### src/rtl/sdram_arbiter_pkg.sv
// Shared types and default sizing for the SDRAM port arbiter.
package sdram_arb_pkg;

  localparam int PORTS_DEF   = 3;   // 0 = CHR, 1 = PRG, 2 = loader
  localparam int ADDR_W      = 22;  // word address width
  localparam int DATA_W      = 16;  // data width
  localparam int TIMEOUT_DEF = 255; // watchdog limit, fits the 8-bit counter

  typedef enum logic {
    IDLE = 1'b0,
    BUSY = 1'b1
  } state_t;

  // One latched request per port.
  typedef struct packed {
    logic              we;
    logic [ADDR_W-1:0] addr;
    logic [DATA_W-1:0] wdata;
  } slot_t;

endpackage

### src/rtl/sdram_arbiter_if.sv
// Bundle of requester-side and controller-side signals around the arbiter.
// slave = arbiter view, master = clients + SDRAM controller view.
interface sdram_arbiter_if import sdram_arb_pkg::*; #(
  parameter int PORTS = PORTS_DEF
);
  logic [PORTS-1:0]             port_req;
  logic [PORTS-1:0]             port_we;
  logic [PORTS-1:0][ADDR_W-1:0] port_addr;
  logic [PORTS-1:0][DATA_W-1:0] port_wdata;
  logic [PORTS-1:0][DATA_W-1:0] port_rdata;
  logic [PORTS-1:0]             port_ack;
  logic [PORTS-1:0]             port_pending;
  logic                         mem_req;
  logic                         mem_we;
  logic [ADDR_W-1:0]            mem_addr;
  logic [DATA_W-1:0]            mem_wdata;
  logic [DATA_W-1:0]            mem_rdata;
  logic                         mem_ack;
  logic                         timeout;

  modport slave (
    input  port_req, port_we, port_addr, port_wdata, mem_rdata, mem_ack,
    output port_rdata, port_ack, port_pending, mem_req, mem_we, mem_addr,
           mem_wdata, timeout
  );

  modport master (
    output port_req, port_we, port_addr, port_wdata, mem_rdata, mem_ack,
    input  port_rdata, port_ack, port_pending, mem_req, mem_we, mem_addr,
           mem_wdata, timeout
  );
endinterface

### src/rtl/sdram_arbiter_rr_pick.sv
// Combinational round-robin winner search starting just after last_i.
module rr_pick #(
  parameter int PORTS = 3,
  parameter int IDX_W = 2
) (
  input  logic [PORTS-1:0] pending_i,
  input  logic [IDX_W-1:0] last_i,
  output logic             valid_o,
  output logic [IDX_W-1:0] idx_o
);
  int cand;

  // Scan from the farthest offset back to the nearest so the nearest pending port wins.
  always_comb begin
    valid_o = |pending_i;
    idx_o   = '0;
    cand    = 0;
    for (int off = PORTS; off >= 1; off--) begin
      cand = int'(last_i) + off;
      if (cand >= PORTS) cand = cand - PORTS;
      if (pending_i[cand[IDX_W-1:0]]) idx_o = cand[IDX_W-1:0];
    end
  end
endmodule

### src/rtl/sdram_arbiter.sv
// Round-robin arbiter sharing one SDRAM controller port between requesters,
// one transaction in flight, with a watchdog against a stuck controller.
module sdram_arbiter import sdram_arb_pkg::*; #(
  parameter int PORTS   = PORTS_DEF,
  parameter int TIMEOUT = TIMEOUT_DEF
) (
  input  logic           clk,
  input  logic           rst,
  sdram_arbiter_if.slave bus
);
  localparam int         IDX_W     = (PORTS > 1) ? $clog2(PORTS) : 1;
  localparam logic [7:0] WDOG_LAST = 8'(TIMEOUT - 1);

  slot_t                        slot_all [PORTS];
  state_t                       state_q;
  logic [PORTS-1:0]             pending_q;
  logic [PORTS-1:0]             ack_q;
  logic [IDX_W-1:0]             last_q;   // doubles as the current grant while BUSY
  logic [7:0]                   wdog_q;
  logic                         relatch_q; // granted port re-requested during its transaction
  logic                         mem_req_q;
  logic                         mem_we_q;
  logic [ADDR_W-1:0]            mem_addr_q;
  logic [DATA_W-1:0]            mem_wdata_q;
  logic [PORTS-1:0][DATA_W-1:0] rdata_q;
  logic                         timeout_q;
  logic                         pick_valid;
  logic [IDX_W-1:0]             pick_idx;
  logic                         complete;
  logic [PORTS-1:0]             clr_vec;

  genvar gi;
  generate
    for (gi = 0; gi < PORTS; gi++) begin : g_slot
      slot_t slot_q;
      // Latest request wins; the granted copy already lives in mem_* so overwriting is safe.
      always_ff @(posedge clk or posedge rst) begin
        if (rst)                   slot_q <= '0;
        else if (bus.port_req[gi]) slot_q <= '{we:    bus.port_we[gi],
                                               addr:  bus.port_addr[gi],
                                               wdata: bus.port_wdata[gi]};
      end
      assign slot_all[gi] = slot_q;
    end
  endgenerate

  rr_pick #(.PORTS(PORTS), .IDX_W(IDX_W)) u_pick (
    .pending_i (pending_q),
    .last_i    (last_q),
    .valid_o   (pick_valid),
    .idx_o     (pick_idx)
  );

  // Which pending bit the finishing transaction retires (none if the port re-requested).
  always_comb begin
    complete = (state_q == BUSY) && (bus.mem_ack || (wdog_q == WDOG_LAST));
    clr_vec  = '0;
    if (complete && !relatch_q) clr_vec[last_q] = 1'b1;
  end

  // Arbitration FSM with registered controller-side and ack outputs.
  always_ff @(posedge clk or posedge rst) begin
    if (rst) begin
      state_q     <= IDLE;
      pending_q   <= '0;
      ack_q       <= '0;
      last_q      <= IDX_W'(PORTS - 1);
      wdog_q      <= '0;
      relatch_q   <= 1'b0;
      mem_req_q   <= 1'b0;
      mem_we_q    <= 1'b0;
      mem_addr_q  <= '0;
      mem_wdata_q <= '0;
      rdata_q     <= '0;
      timeout_q   <= 1'b0;
    end else begin
      mem_req_q <= 1'b0;
      ack_q     <= '0;
      pending_q <= (pending_q & ~clr_vec) | bus.port_req;
      case (state_q)
        IDLE: begin
          if (pick_valid) begin
            mem_req_q   <= 1'b1;
            mem_we_q    <= slot_all[pick_idx].we;
            mem_addr_q  <= slot_all[pick_idx].addr;
            mem_wdata_q <= slot_all[pick_idx].wdata;
            last_q      <= pick_idx;
            wdog_q      <= '0;
            relatch_q   <= bus.port_req[pick_idx];
            state_q     <= BUSY;
          end
        end
        BUSY: begin
          if (bus.port_req[last_q]) relatch_q <= 1'b1;
          if (bus.mem_ack) begin
            ack_q[last_q] <= 1'b1;
            if (!mem_we_q) rdata_q[last_q] <= bus.mem_rdata;
            state_q <= IDLE;
          end else if (wdog_q == WDOG_LAST) begin
            ack_q[last_q] <= 1'b1;
            timeout_q     <= 1'b1;
            state_q       <= IDLE;
          end else begin
            wdog_q <= wdog_q + 8'd1;
          end
        end
        default: state_q <= IDLE;
      endcase
    end
  end

  assign bus.port_rdata   = rdata_q;
  assign bus.port_ack     = ack_q;
  assign bus.port_pending = pending_q;
  assign bus.mem_req      = mem_req_q;
  assign bus.mem_we       = mem_we_q;
  assign bus.mem_addr     = mem_addr_q;
  assign bus.mem_wdata    = mem_wdata_q;
  assign bus.timeout      = timeout_q;
endmodule

### src/flat_wrapper.sv
// flat-port wrapper written by rule: the top's interface ports become plain ports
module sdram_arbiter_flat import sdram_arb_pkg::*;
#(
  parameter int PORTS   = PORTS_DEF,
  parameter int TIMEOUT = TIMEOUT_DEF
)
  (clk, rst, bus_port_req, bus_port_we, bus_port_addr, bus_port_wdata, bus_mem_rdata, bus_mem_ack, bus_port_rdata, bus_port_ack, bus_port_pending, bus_mem_req, bus_mem_we, bus_mem_addr, bus_mem_wdata, bus_timeout);
  sdram_arbiter_if #(.PORTS(PORTS)) bus_i ();
  input  logic clk;
  input  logic rst;
  input wire logic [$bits(bus_i.port_req)-1:0] bus_port_req;
  input wire logic [$bits(bus_i.port_we)-1:0] bus_port_we;
  input wire logic [$bits(bus_i.port_addr)-1:0] bus_port_addr;
  input wire logic [$bits(bus_i.port_wdata)-1:0] bus_port_wdata;
  input wire logic [$bits(bus_i.mem_rdata)-1:0] bus_mem_rdata;
  input wire logic [$bits(bus_i.mem_ack)-1:0] bus_mem_ack;
  output wire logic [$bits(bus_i.port_rdata)-1:0] bus_port_rdata;
  output wire logic [$bits(bus_i.port_ack)-1:0] bus_port_ack;
  output wire logic [$bits(bus_i.port_pending)-1:0] bus_port_pending;
  output wire logic [$bits(bus_i.mem_req)-1:0] bus_mem_req;
  output wire logic [$bits(bus_i.mem_we)-1:0] bus_mem_we;
  output wire logic [$bits(bus_i.mem_addr)-1:0] bus_mem_addr;
  output wire logic [$bits(bus_i.mem_wdata)-1:0] bus_mem_wdata;
  output wire logic [$bits(bus_i.timeout)-1:0] bus_timeout;
  assign bus_i.port_req = bus_port_req;
  assign bus_i.port_we = bus_port_we;
  assign bus_i.port_addr = bus_port_addr;
  assign bus_i.port_wdata = bus_port_wdata;
  assign bus_i.mem_rdata = bus_mem_rdata;
  assign bus_i.mem_ack = bus_mem_ack;
  assign bus_port_rdata = bus_i.port_rdata;
  assign bus_port_ack = bus_i.port_ack;
  assign bus_port_pending = bus_i.port_pending;
  assign bus_mem_req = bus_i.mem_req;
  assign bus_mem_we = bus_i.mem_we;
  assign bus_mem_addr = bus_i.mem_addr;
  assign bus_mem_wdata = bus_i.mem_wdata;
  assign bus_timeout = bus_i.timeout;
  sdram_arbiter #(.PORTS(PORTS), .TIMEOUT(TIMEOUT)) u_core (.clk(clk), .rst(rst), .bus(bus_i));
endmodule
### config.mk
export PLATFORM = ihp-sg13g2
export DESIGN_NAME = sdram_arbiter_flat
export DESIGN_NICKNAME = d
export VERILOG_FILES = /design/src/rtl/sdram_arbiter_pkg.sv /design/src/rtl/sdram_arbiter_if.sv /design/src/rtl/sdram_arbiter_rr_pick.sv /design/src/rtl/sdram_arbiter.sv /design/src/flat_wrapper.sv
export SDC_FILE = /design/constraint.sdc
export NUM_CORES = 1
export LEC_CHECK = 0
export ABC_AREA = 1
export BUFFER_PORTS_ARGS = -buffer_cell sg13g2_buf_1
export CORE_ASPECT_RATIO = 1.5
export CORE_MARGIN = 22
export CORE_UTILIZATION = 57
export CTS_CLUSTER_DIAMETER = 120
export DETAILED_ROUTE_END_ITERATION = 10
export PLACE_DENSITY = 0.95
export SYNTH_ARGS = -nofsm -noshare
export SYNTH_HDL_FRONTEND = slang
export SYNTH_SLANG_ARGS = --single-unit
### constraint.sdc
create_clock -name clk -period 14.3 [get_ports clk]
set_clock_uncertainty 0.15 [all_clocks]
set_input_delay 2.86 -clock clk [delete_from_list [all_inputs] [get_ports clk]]
set_output_delay 2.86 -clock clk [all_outputs]
set_load 0.02 [all_outputs]
# Yosys cells after proc, flatten, opt, wreduce, memory -nomap -nowiden
# Index checks and enable logic that the tools add are counted.
[op_classes] n_mul=0 n_eq_ne=5 n_bitwise=7 add_sub_neg=7 mux=40 reduce_logical=11 magnitude_cmp=10 div_mod_pow=0 shift=0
[ops] op="binary-select mux 39 bit (select 2 bit)" count=1
[ops] op="two-way mux 39 bit" count=2
[ops] op="bitwise mux 48 bit" count=1
[ops] op="demux 16 bit (select 2 bit)" count=1
[ops] op="two-way mux 8 bit" count=3
[ops] op="two-way mux 16 bit" count=1
[ops] op="one-hot mux 8 bit (2 select lines)" count=1
[ops] op="< comparator 2 x 3 -> 1 bit, second input constant" count=5
[ops] op="two-way mux 1 bit" count=12
[ops] op="two-way mux 2 bit" count=6
[ops] op="two-way mux 3 bit" count=4
[ops] op="binary-select mux 1 bit (select 2 bit)" count=5
[ops] op=">= comparator 3 x 2 -> 1 bit, second input constant" count=3
[ops] op="AND reduction 3 bit" count=3
[ops] op="adder 8 x 1 -> 8 bit, second input constant" count=1
[ops] op="== test 8 bit, second input constant" count=1
[ops] op="adder 2 x 2 -> 3 bit, second input constant" count=2
[ops] op="!= test 2 bit, second input constant" count=3
[ops] op="subtractor 2 bit, second input constant" count=3
[ops] op="one-hot mux 1 bit (2 select lines)" count=2
[ops] op="AND reduction 2 bit" count=2
[ops] op="adder 2 x 1 -> 3 bit, second input constant" count=1
[ops] op="AND 3 bit" count=1
[ops] op=">= comparator 3 bit, second input constant" count=1
[ops] op="other kinds (11)" count=15
[word_totals] output_inout_bits=95 ram_bits=0 latchBits=0 input_bits=139 elab_cells=103 n_memories=0 rom_bits=0 regBits=224

# Depth between registers and ports, before layout
# Gate-level depths: netlist of the first run.
[logic_depth] depth_word=12 mapped_depth=11 mapped_depth_nobuf=10

# Hierarchy
# Synthesis of the first run repeated with hierarchy kept, for this count alone.
[unflattened] cells_unflattened=845 area_unflattened_um2=17293.3
[modules_own_cells] mod="sdram_arbiter" instances=1 cells_per_inst=832 area_per_inst_um2=17193.5
[modules_own_cells] mod="rr_pick" instances=1 cells_per_inst=13 area_per_inst_um2=99.8

# Worst setup path after synthesis of the first run
# Ideal clock, no wire load.
[synth_path] kind="in2reg" from="input bus_port_req[0]" to="register u_core.pending_q[0] (netlist: u_core.bus.port_pending[0])" arrival_time_ns=3.371 stages=4 path_buffers=3 slack_ns=10.661 path_cell_list="buf_2 -> buf_1 -> buf_1 -> nand2b_1"
[synth_via] elab_chain_len=1
[synth_rtl] item="start: declaration" line_no="flat_wrapper.sv:11" source="input wire logic [$bits(bus_i.port_req)-1:0] bus_port_req;"
[synth_rtl] item="bitwise OR 3 bit" line_no="sdram_arbiter.sv:79" source="pending_q <= (pending_q & ~clr_vec) | bus.port_req;"
[synth_rtl] item="end signal: assignment" line_no="sdram_arbiter.sv:79"
[synth_rtl] item="end: declaration" line_no="sdram_arbiter.sv:16" source="logic [PORTS-1:0] pending_q;"
# Every way passes these cells.
# A chain may end at the register's enable or synchronous reset.

==> flow_metrics.env, run 1 <==
export IMPL_drive_gt1_frac=0.05690
export IMPL_synth_area_leaders="dfrbpq_1 (59%), nand2_1 (12%), o21ai_1 (6.2%)"
export IMPL_cts_made_buffers=33
export IMPL_power_density_mw_per_mm2=99.54
export IMPL_drc_errors=0
export IMPL_p_leak_nw=831.1
export IMPL_grtUsagemetal2=0.2819
export IMPL_r2r_slack_ps=12370
export IMPL_vias=8278
export IMPL_clk_pin_slew_ps=30
export IMPL_use_metal3=0.1469
export IMPL_die_h_um=264.5
export IMPL_synth_commonest_cells="nand2_1 (304), dfrbpq_1 (224), o21ai_1 (127), nor2_1 (119), inv_1 (106)"
export IMPL_h_tree_depth=2
export IMPL_grt_use_total=0.1045
export IMPL_synth_warnings=1
export IMPL_whs_ps=136.8
export IMPL_die_width_um=191.0
export IMPL_io_pins=234
export IMPL_syn_area_mm2=0.01847
export IMPL_maxCapViolCount=0
export IMPL_fmax_mhz=218.1
export IMPL_drv_fanout=0
export IMPL_n_tap_cell=0
export IMPL_numPortBuffers=233
export IMPL_hpwl_um=30790
export IMPL_crit_path_max_fanout=8
export IMPL_wl_per_cell_um=28.33
export IMPL_grt_busiest_layer="Metal2"
export IMPL_seq_area_mm2=0.01097
export IMPL_synth_simple_area_share=0.1943
export IMPL_worstMarginPinSlew_ps=268.2
export IMPL_path_class="input pin to asynchronous set/reset pin"
export IMPL_cts_sinks=224
export IMPL_grt_antenna_before_repair=0
export IMPL_syn_nets=1224
export IMPL_diodes=0
export IMPL_endpoint_kind="asynchronous set/reset pin"
export IMPL_multi_input_area_mm2=0.006104
export IMPL_status="completed"
export IMPL_worst_path_most_repeated_cell="buf_1"
export IMPL_holdPathStages=2
export IMPL_wl_um=39830
export IMPL_via_per_inst=5.888
export IMPL_place_congestion=0.5740
export IMPL_clockBufferDepth=3
export IMPL_grt_overflow_total=0
export IMPL_setup_violations=0
export IMPL_crit_slowest_cell="buf_1"
export IMPL_routed_wl_metal3_um=16350
export IMPL_synth_cell_types=26
export IMPL_fin_crit_ps=4586
export IMPL_rsz0062_at_grt="false"
export IMPL_syn_to_final_growth_pct=16.82
export IMPL_slew_headroom=0.8930
export IMPL_ys_ff_latch=224
export IMPL_worst_setup_path_start_kind="input pin"
export IMPL_fillCellCount=1395
export IMPL_reg2regPathDepth=11
export IMPL_irDropWorstVdd_mv=1.304
export IMPL_metal2Wirelength_um=21080
export IMPL_synth_xor_area_share=0.0007859
export IMPL_synth_top_flop_cell="dfrbpq_1"
export IMPL_grt_use_metal4=0.005784
export IMPL_root_buffer="buf_8"
export IMPL_postCtsSetupBuffers=0
export IMPL_ys_seq_area_frac=0.5942
export IMPL_tns_ps=0
export IMPL_synth_top_area_frac=0.5942
export IMPL_cts_tree="built"
export IMPL_drt_iter0_drc=487
export IMPL_hold_violations=0
export IMPL_grt_max_degree=9
export IMPL_start_util=0.5735
export IMPL_holdBufCountCts=0
export IMPL_crit_cells=9
export IMPL_metal4WireLength_um=2400
export IMPL_grt_first_pass_wirelength_um=60680
export IMPL_synthMuxAreaShare=0.04126
export IMPL_fp_row_count=58
export IMPL_cp_num_buf_inv=9
export IMPL_yosysMostFrequentCell="nand2_1"
export IMPL_syn_area_per_cell_um2=17.02
export IMPL_final_antenna_net_count=0
export IMPL_yosys_area_top_type="dfrbpq_1"
export IMPL_fin_nets=1547
export IMPL_first_pass_iters=5
export IMPL_required_ps=14260
export IMPL_synth_comb_area_leader="simple AND/OR/NAND/NOR gates"
export IMPL_crit_path_cell_trace="buf_1 -> inv_1 -> buf_1 -> buf_1 -> buf_1 -> buf_1 -> buf_1 -> buf_1 -> buf_1"
export IMPL_period_share=0.3207
export IMPL_cp_slowest_stage_delay_ps=260
export IMPL_dieArea_mm2=0.05050
export IMPL_cts_resized=0
export IMPL_first_global_vias=8224
export IMPL_clk_latency_ps=290
export IMPL_cp_arrival_ps=4550
export IMPL_netlist_instances=1085
export IMPL_synth_compound_gate_area_share=0.09412
export IMPL_hp_class="flip-flop to flip-flop"
export IMPL_critPathTopFamily="buffers and inverters"
export IMPL_slew_viol_final=0
export IMPL_core_mm2=0.03220
==> layout make-up <==
type                    instances  share of cell area
multi-input cells             694              0.2829
repair buffers                349              0.1174
clock buffers                  33             0.06433
flip-flops and latches        224              0.5086
inverters                     106             0.02674
==> registers in the layout (all words and copies together) (netlist names) <==
register / cells
u_core.bus.port_pending: 3
u_core.bus.mem_addr: 22
u_core.bus.timeout: 1
u_core.g_slot.slot_q: 117
u_core.bus.port_ack: 3
u_core.wdog_q: 8
u_core.state_q: 1
u_core.last_q: 2
u_core.bus.port_rdata: 48
u_core.bus.mem_req: 1
u_core.bus.mem_wdata: 16
u_core.bus.mem_we: 1
u_core.relatch_q: 1
==> layout by cell type (no fill, tap or decap), drive strengths merged, types with 2 or more instances in the layout <==
cell,netlist,routed
dfrbpq,224,224
nand3b,2,2
inv,106,106
nor3,3,3
a21oi,50,50
nand2b,7,7
nor2,129,129
nor2b,7,7
nand2,316,316
buf,61,382
nand3,8,8
o21ai,127,127
mux2,42,42
==> cells by family after synthesis <==
kind of cell,Yosys count
flip-flops,224
buffers and inverters,167
multiplexers,42
AO/OA/AOI/OAI,178
XOR/XNOR,1
AND/OR/NAND/NOR,473
==> worst reg2reg max path, delay by kind of cell (launching register included) <==
| family | cells | stage delay, ps |
|---|---|---|
| AND/OR/NAND/NOR | 7 | 540 |
| flip-flops | 1 | 220 |
| buffers and inverters | 4 | 890 |
==> through the flow <==
step                setup WS (ps)  cells  instance area (µm²)  power (mW)  utilization
floorplan                    7291   1085                18470       1.549            -
finish                       9714   1406                21580       2.147       0.6700
CTS                          9720   1406                21580       2.155       0.6700
detailed placement           9417   1373                20190       1.666       0.6269
global route                 9583   1406                21580       2.246       0.6700
global placement             9454   1373                20190       1.638       0.6269
==> final timing paths <==
| path | startpoint | end |
|---|---|---|
| max | rst | u_core.g_slot[0].slot_q[27] |
| min in group asynchronous | rst | u_core.bus.port_rdata[6] |
| max reg2reg | u_core.last_q[0] | u_core.bus.mem_addr[6] |
| max in group clk | bus_port_req[1] | u_core.g_slot[1].slot_q[22] |
| min | u_core.bus.port_rdata[19] | u_core.bus.port_rdata[19] |
| min reg2reg | u_core.bus.port_rdata[19] | u_core.bus.port_rdata[19] |
==> metal layers <==
metal / vias to the layer above / share of wire
Metal3: 323 / 0.41
Metal1: 4228 / -
Metal5: - / 0
Metal4: 0 / 0.060
Metal2: 3727 / 0.53
==> power breakdown <==
part	internal, mW	switching, mW
sequential	1.06	0.0573
combinational	0.179	0.376
clock	0.308	0.168
total	1.55	0.602
Power figures use the tool's default switching activity.
==> inputs of run 2 (changes only) <==
--- a/config.mk
+++ b/config.mk
@@ -5,14 +5,14 @@
 export SDC_FILE = /design/constraint.sdc
 export NUM_CORES = 1
 export LEC_CHECK = 0
-export ABC_AREA = 1
+export ABC_AREA = 0
 export BUFFER_PORTS_ARGS = -buffer_cell sg13g2_buf_1
 export CORE_ASPECT_RATIO = 1.5
 export CORE_MARGIN = 22
-export CORE_UTILIZATION = 57
+export CORE_UTILIZATION = 54
 export CTS_CLUSTER_DIAMETER = 120
 export DETAILED_ROUTE_END_ITERATION = 10
-export PLACE_DENSITY = 0.95
+export PLACE_DENSITY = 0.93
 export SYNTH_ARGS = -nofsm -noshare
 export SYNTH_HDL_FRONTEND = slang
 export SYNTH_SLANG_ARGS = --single-unit
==> constraint.sdc (replaced) <==
create_clock -name clk -period 4.3 [get_ports clk]
set_clock_uncertainty 0.15 [all_clocks]
set_input_delay 0.86 -clock clk [delete_from_list [all_inputs] [get_ports clk]]
set_output_delay 0.86 -clock clk [all_outputs]
set_load 0.02 [all_outputs]
==> flow_metrics.env, run 2 <==
export IMPL_critPathCapture="u_core.bus.port_rdata[41]"
export IMPL_whs_ps=142.5
export IMPL_metal4WireLength_um=1170
export IMPL_via_per_inst=6.333
export IMPL_clk_latency_ps=290
export IMPL_syn_area_per_cell_um2=22.36
export IMPL_cp_arrival_ps=2130
export IMPL_root_buffer="buf_8"
export IMPL_grt_first_pass_wirelength_um=53750
export IMPL_hp_class="flip-flop to flip-flop"
export IMPL_io_pins=234
export IMPL_multi_input_area_mm2=0.005296
export IMPL_path_class="input pin to flip-flop"
export IMPL_cts_resized=0
export IMPL_syn_to_final_growth_pct=19.28
export IMPL_hpwl_um=28400
export IMPL_hold_violations=0
export IMPL_first_pass_iters=4
export IMPL_drv_fanout=0
export IMPL_wl_um=35660
export IMPL_cp_startpoint="bus_mem_ack"
export IMPL_fillCellCount=1352
export IMPL_power_density_mw_per_mm2=334.3
export IMPL_final_cells=1072
export IMPL_slew_viol_final=0
export IMPL_synth_warnings=1
export IMPL_seq_area_mm2=0.01097
export IMPL_crit_path_max_fanout=8
export IMPL_postCtsSetupBuffers=0
export IMPL_crit_path_cell_trace="buf_1 -> nand3b_1 -> nor2b_1 -> buf_1 -> buf_1 -> mux2_1"
export IMPL_die_width_um=189.0
export IMPL_worst_slack_ps=2183
export IMPL_reg2regPathDepth=9
export IMPL_fin_nets=1213
export IMPL_setup_violations=0
export IMPL_irDropWorstVdd_mv=3.271
export IMPL_synth_commonest_cells="dfrbpq_1 (224), mux2_1 (133), o21ai_1 (88), nand2_1 (50), nor2_1 (50)"
export IMPL_grt_use_total=0.09476
export IMPL_reg2reg_to="u_core.bus.mem_addr[16]"
export IMPL_layout_common_cells="buf_1 (330), dfrbpq_1 (224), mux2_1 (133)"
export IMPL_final_antenna_net_count=0
export IMPL_drc_errors=0
export IMPL_worst_setup_path_start_kind="input pin"
export IMPL_place_congestion=0.5999
export IMPL_power_total_mw=6.787
export IMPL_core_mm2=0.03113
export IMPL_syn_nets=900
export IMPL_ys_ff_latch=224
export IMPL_clk_pin_slew_ps=30
export IMPL_drt_iter0_drc=399
export IMPL_fp_row_count=57
export IMPL_fin_crit_ps=2117
export IMPL_cp_slowest_stage_delay_ps=270
export IMPL_crit_slowest_cell="nor2b_1"
export IMPL_largest_reg_flops=117
export IMPL_p_leak_nw=839.4
export IMPL_r2r_start="u_core.last_q[1]"
export IMPL_top_layer_used="Metal5"
export IMPL_tns_ps=0
export IMPL_worst_path_most_repeated_cell="buf_1"
export IMPL_synth_top_flop_cell="dfrbpq_1"
export IMPL_dpl_worst_slack_ps=1932
export IMPL_grt_overflow_total=0
export IMPL_yosysMostFrequentCell="dfrbpq_1"
export IMPL_period_share=0.4923
export IMPL_syn_area_mm2=0.01702
export IMPL_h_tree_depth=2
export IMPL_design_area_mm2=0.02030
export IMPL_ys_seq_area_frac=0.6448
export IMPL_clockBufferDepth=3
export IMPL_diodes=0
export IMPL_utilization=0.6521
export IMPL_start_util=0.5467
export IMPL_mostFrequentLayoutCell="buf_1"
export IMPL_synth_area_leaders="dfrbpq_1 (64%), mux2_1 (14%), o21ai_1 (4.7%)"
export IMPL_endpoint_kind="flip-flop"
export IMPL_yosys_area_top_type="dfrbpq_1"
export IMPL_worstMarginPinSlew_ps=442.8
export IMPL_metal2Wirelength_um=19270
export IMPL_dpl_cell_count=1039
export IMPL_netlist_instances=761
export IMPL_status="completed"
export IMPL_required_ps=4320
export IMPL_die_h_um=261.4
export IMPL_largest_register="u_core.g_slot.slot_q"
export IMPL_cts_sinks=224
export IMPL_vias=6789
export IMPL_cts_tree="built"
export IMPL_placed_area_mm2=0.01891
export IMPL_routed_wl_metal3_um=15190
export IMPL_numPortBuffers=233
export IMPL_wl_per_cell_um=33.26
export IMPL_slew_headroom=0.8234
export IMPL_drive_gt1_frac=0.03358
export IMPL_r2r_slack_ps=2230
export IMPL_rsz0062_at_grt="false"
export IMPL_maxCapViolCount=0
export IMPL_holdBufCountCts=0
export IMPL_n_tap_cell=0
export IMPL_fmax_mhz=472.4
export IMPL_first_global_vias=7016
export IMPL_synth_top_area_frac=0.6448
export IMPL_grt_antenna_before_repair=0
export IMPL_dieArea_mm2=0.04940
export IMPL_grt_max_degree=9
export IMPL_cts_made_buffers=33
export IMPL_synth_cell_types=26
[run 2: cell types whose count changed in the layout (fill, tap and decap cells not counted), sizes merged, moves of 19 or more]
cell	previous run	this run
a21oi	50	2
mux2	42	133
or2	0	41
nand2	316	50
o21ai	127	88
inv	106	45
nor2	129	50
buf	382	363
a221oi	0	40
[run 2: logic make-up after synthesis]
group | after synthesis | synth area share
flip-flops | 224 | 0.6448
AND/OR/NAND/NOR | 169 | 0.08081
AO/OA/AOI/OAI | 133 | 0.08433
multiplexers | 133 | 0.1418
buffers and inverters | 97 | 0.04403
XOR/XNOR | 5 | 0.004264
[run 2: metal layers]
metal / vias to the layer above / global-route usage
Metal1: 3438 / -
Metal2: 3180 / 0.2510
Metal3: 169 / 0.1390
Metal4: 2 / 0.002167
Metal5: - / 0
[run 2: critical path: cells and delay by family]
family,cells,cell delay (ps)
buffers and inverters,3,640
muxes,1,220
and+or+nand+nor,2,420
[run 2: layout make-up]
cell class,count,area share
inverter,45,0.01216
multi-input combinational,440,0.2609
clock buffer,33,0.06838
timing repair buffer,330,0.1180
sequential,224,0.5406
[run 2: worst min path at each step]
stage	endpoint	cells after the start	start	slack, ps
final	u_core.bus.port_ack[2]	1	u_core.last_q[1]	140
after global routing	u_core.g_slot[1].slot_q[29]	2	u_core.g_slot[1].slot_q[29]	150
after CTS	u_core.bus.port_ack[2]	1	u_core.last_q[1]	140
after detailed placement	u_core.bus.port_ack[2]	1	u_core.last_q[1]	130
after global placement	u_core.bus.mem_addr[21]	2	u_core.bus.mem_addr[21]	130
after floorplan	u_core.g_slot[1].slot_q[0]	2	u_core.g_slot[1].slot_q[0]	120
[run 2: power breakdown]
group	total [mW]	internal [mW]	switching, mW
logic	1.48	0.577	0.901
registers	3.73	3.53	0.204
clock network	1.57	1.03	0.548
total	6.79	5.13	1.65
==> inputs of run 3 (changes only) <==
--- a/config.mk
+++ b/config.mk
@@ -5,11 +5,11 @@
 export SDC_FILE = /design/constraint.sdc
 export NUM_CORES = 1
 export LEC_CHECK = 0
-export ABC_AREA = 0
+export ABC_AREA = 1
 export BUFFER_PORTS_ARGS = -buffer_cell sg13g2_buf_1
 export CORE_ASPECT_RATIO = 1.5
 export CORE_MARGIN = 22
-export CORE_UTILIZATION = 54
+export CORE_UTILIZATION = 55
 export CTS_CLUSTER_DIAMETER = 120
 export DETAILED_ROUTE_END_ITERATION = 10
 export PLACE_DENSITY = 0.93
==> constraint.sdc (replaced) <==
create_clock -name clk -period 2.1 [get_ports clk]
set_clock_uncertainty 0.15 [all_clocks]
set_input_delay 0.42 -clock clk [delete_from_list [all_inputs] [get_ports clk]]
set_output_delay 0.42 -clock clk [all_outputs]
set_load 0.02 [all_outputs]
==> flow_metrics.env, run 3 (synthesis gave the netlist of run 1 again) <==
export IMPL_status="completed"
export IMPL_rsz0062_at_grt="false"
export IMPL_start_util=0.5547
export IMPL_irDropWorstVdd_mv=9.219
export IMPL_hpwl_um=31070
export IMPL_dieArea_mm2=0.05197
export IMPL_via_per_inst=5.922
export IMPL_die_h_um=268.4
export IMPL_clk_latency_ps=300
export IMPL_period_share=0.7714
export IMPL_routed_wl_metal3_um=16970
export IMPL_drive_gt1_frac=0.06845
export IMPL_grt_antenna_before_repair=0
export IMPL_clk_pin_slew_ps=30
export IMPL_hold_violations=0
export IMPL_postCtsSetupBuffers=0
export IMPL_final_cells=1417
export IMPL_final_antenna_net_count=0
export IMPL_fin_crit_ps=1620
export IMPL_drt_iter0_drc=628
export IMPL_largest_register="u_core.g_slot.slot_q"
export IMPL_utilization=0.6530
export IMPL_first_pass_iters=5
export IMPL_place_congestion=0.5658
export IMPL_worst_setup_path_start_kind="flip-flop"
export IMPL_drv_fanout=0
export IMPL_cts_sinks=224
export IMPL_p_leak_nw=887.5
export IMPL_hp_class="input pin to flip-flop"
export IMPL_clockBufferDepth=3
export IMPL_first_global_vias=8396
export IMPL_vias=8392
export IMPL_io_pins=234
export IMPL_required_ps=2130
export IMPL_diodes=0
export IMPL_slew_viol_final=0
export IMPL_metal4WireLength_um=1886
export IMPL_largest_reg_flops=117
export IMPL_h_tree_depth=2
export IMPL_crit_path_max_fanout=7
export IMPL_fp_row_count=59
export IMPL_die_width_um=193.6
export IMPL_cts_made_buffers=33
export IMPL_power_density_mw_per_mm2=676.4
export IMPL_root_buffer="buf_8"
export IMPL_fmax_mhz=617.3
export IMPL_grt_use_total=0.1017
export IMPL_cts_resized=0
export IMPL_cp_arrival_ps=1650
export IMPL_metal2Wirelength_um=21210
export IMPL_drc_errors=0
export IMPL_core_mm2=0.03329
export IMPL_worstMarginPinSlew_ps=266.2
export IMPL_tns_ps=0
export IMPL_wl_um=40090
export IMPL_holdPathStages=3
export IMPL_dpl_cell_count=1384
export IMPL_n_tap_cell=0
export IMPL_mostFrequentLayoutCell="buf_1"
export IMPL_fin_nets=1558
export IMPL_wl_per_cell_um=28.29
export IMPL_layout_common_cells="buf_1 (344), nand2_1 (304), dfrbpq_1 (224)"
export IMPL_grt_first_pass_wirelength_um=60930
export IMPL_slew_headroom=0.8938
export IMPL_maxCapViolCount=0
export IMPL_cts_tree="built"
export IMPL_holdBufCountCts=0
export IMPL_grt_overflow_total=0
export IMPL_endpoint_kind="flip-flop"
export IMPL_reg2regPathDepth=10
export IMPL_setup_violations=0
export IMPL_path_class="flip-flop to flip-flop"
export IMPL_grt_max_degree=9
export IMPL_numPortBuffers=233
export IMPL_syn_to_final_growth_pct=17.70
export IMPL_power_total_mw=14.70
run 3: cell types whose count changed in the layout (fill, tap and decap cells not counted), sizes merged, moves of 3 or more:
cell,delta
mux2,-91
buf,+30
a221oi,-40
xor2,-3
or2,-41
a21oi,+48
nand2b,+3
inv,+61
nand2,+266
nor2,+79
o21ai,+39
run 3: per-layer routing:
metal | GRT usage | part of all wire
Metal4 | 0.003730 | 0.047
Metal3 | 0.1485 | 0.42
Metal2 | 0.2667 | 0.53
Metal5 | 0 | 0.00067
run 3: cell type report:
cell class / instances / area [µm²]
clock buffer: 33 / 1388
fill: 1499 / 11550
inverter: 106 / 582.4
multi-input combinational: 694 / 6104
sequential: 224 / 10970
timing repair buffer: 360 / 2691
run 3: worst max-delay path: stages, from the launching register on:
cell,delay (ps)
dfrbpq_1,240
xnor2_1,150
nand2_2,120
nand2_2,60
nand2b_2,120
buf_1,210
buf_1,180
nor2_1,120
nor2_1,60
nand2_1,40
nand2_1,40
run 3: stage by stage:
stage	setup WS, ps	cell area [µm²]	hold WS, ps
after floorplan	337.4	18470	121.0
after global placement	615.0	20350	122.8
after detailed placement	531.3	20350	126.2
after CTS	480.9	21740	116.7
after global routing	360.2	21740	113.9
final	480.1	21740	134.2
run 3: report_power, final:
| part | switching, mW | total [mW] | internal, mW |
|---|---|---|---|
| clock | 1.16 | 3.26 | 2.10 |
| combinational | 2.60 | 3.85 | 1.25 |
| sequential | 0.389 | 7.59 | 7.20 |
| total | 4.15 | 14.7 | 10.6 |
run 3: final timing paths:
check	startpoint	endpoint	slack [ps]
setup / recovery	u_core.last_q[0]	u_core.bus.mem_addr[15]	480
max in group asynchronous	rst	u_core.bus.port_rdata[1]	890
setup reg to reg	u_core.last_q[0]	u_core.bus.mem_addr[15]	480
hold / removal	bus_port_addr[61]	u_core.g_slot[2].slot_q[33]	130
min in group asynchronous	rst	u_core.bus.port_rdata[10]	350
hold reg to reg	u_core.bus.port_rdata[39]	u_core.bus.port_rdata[39]	140
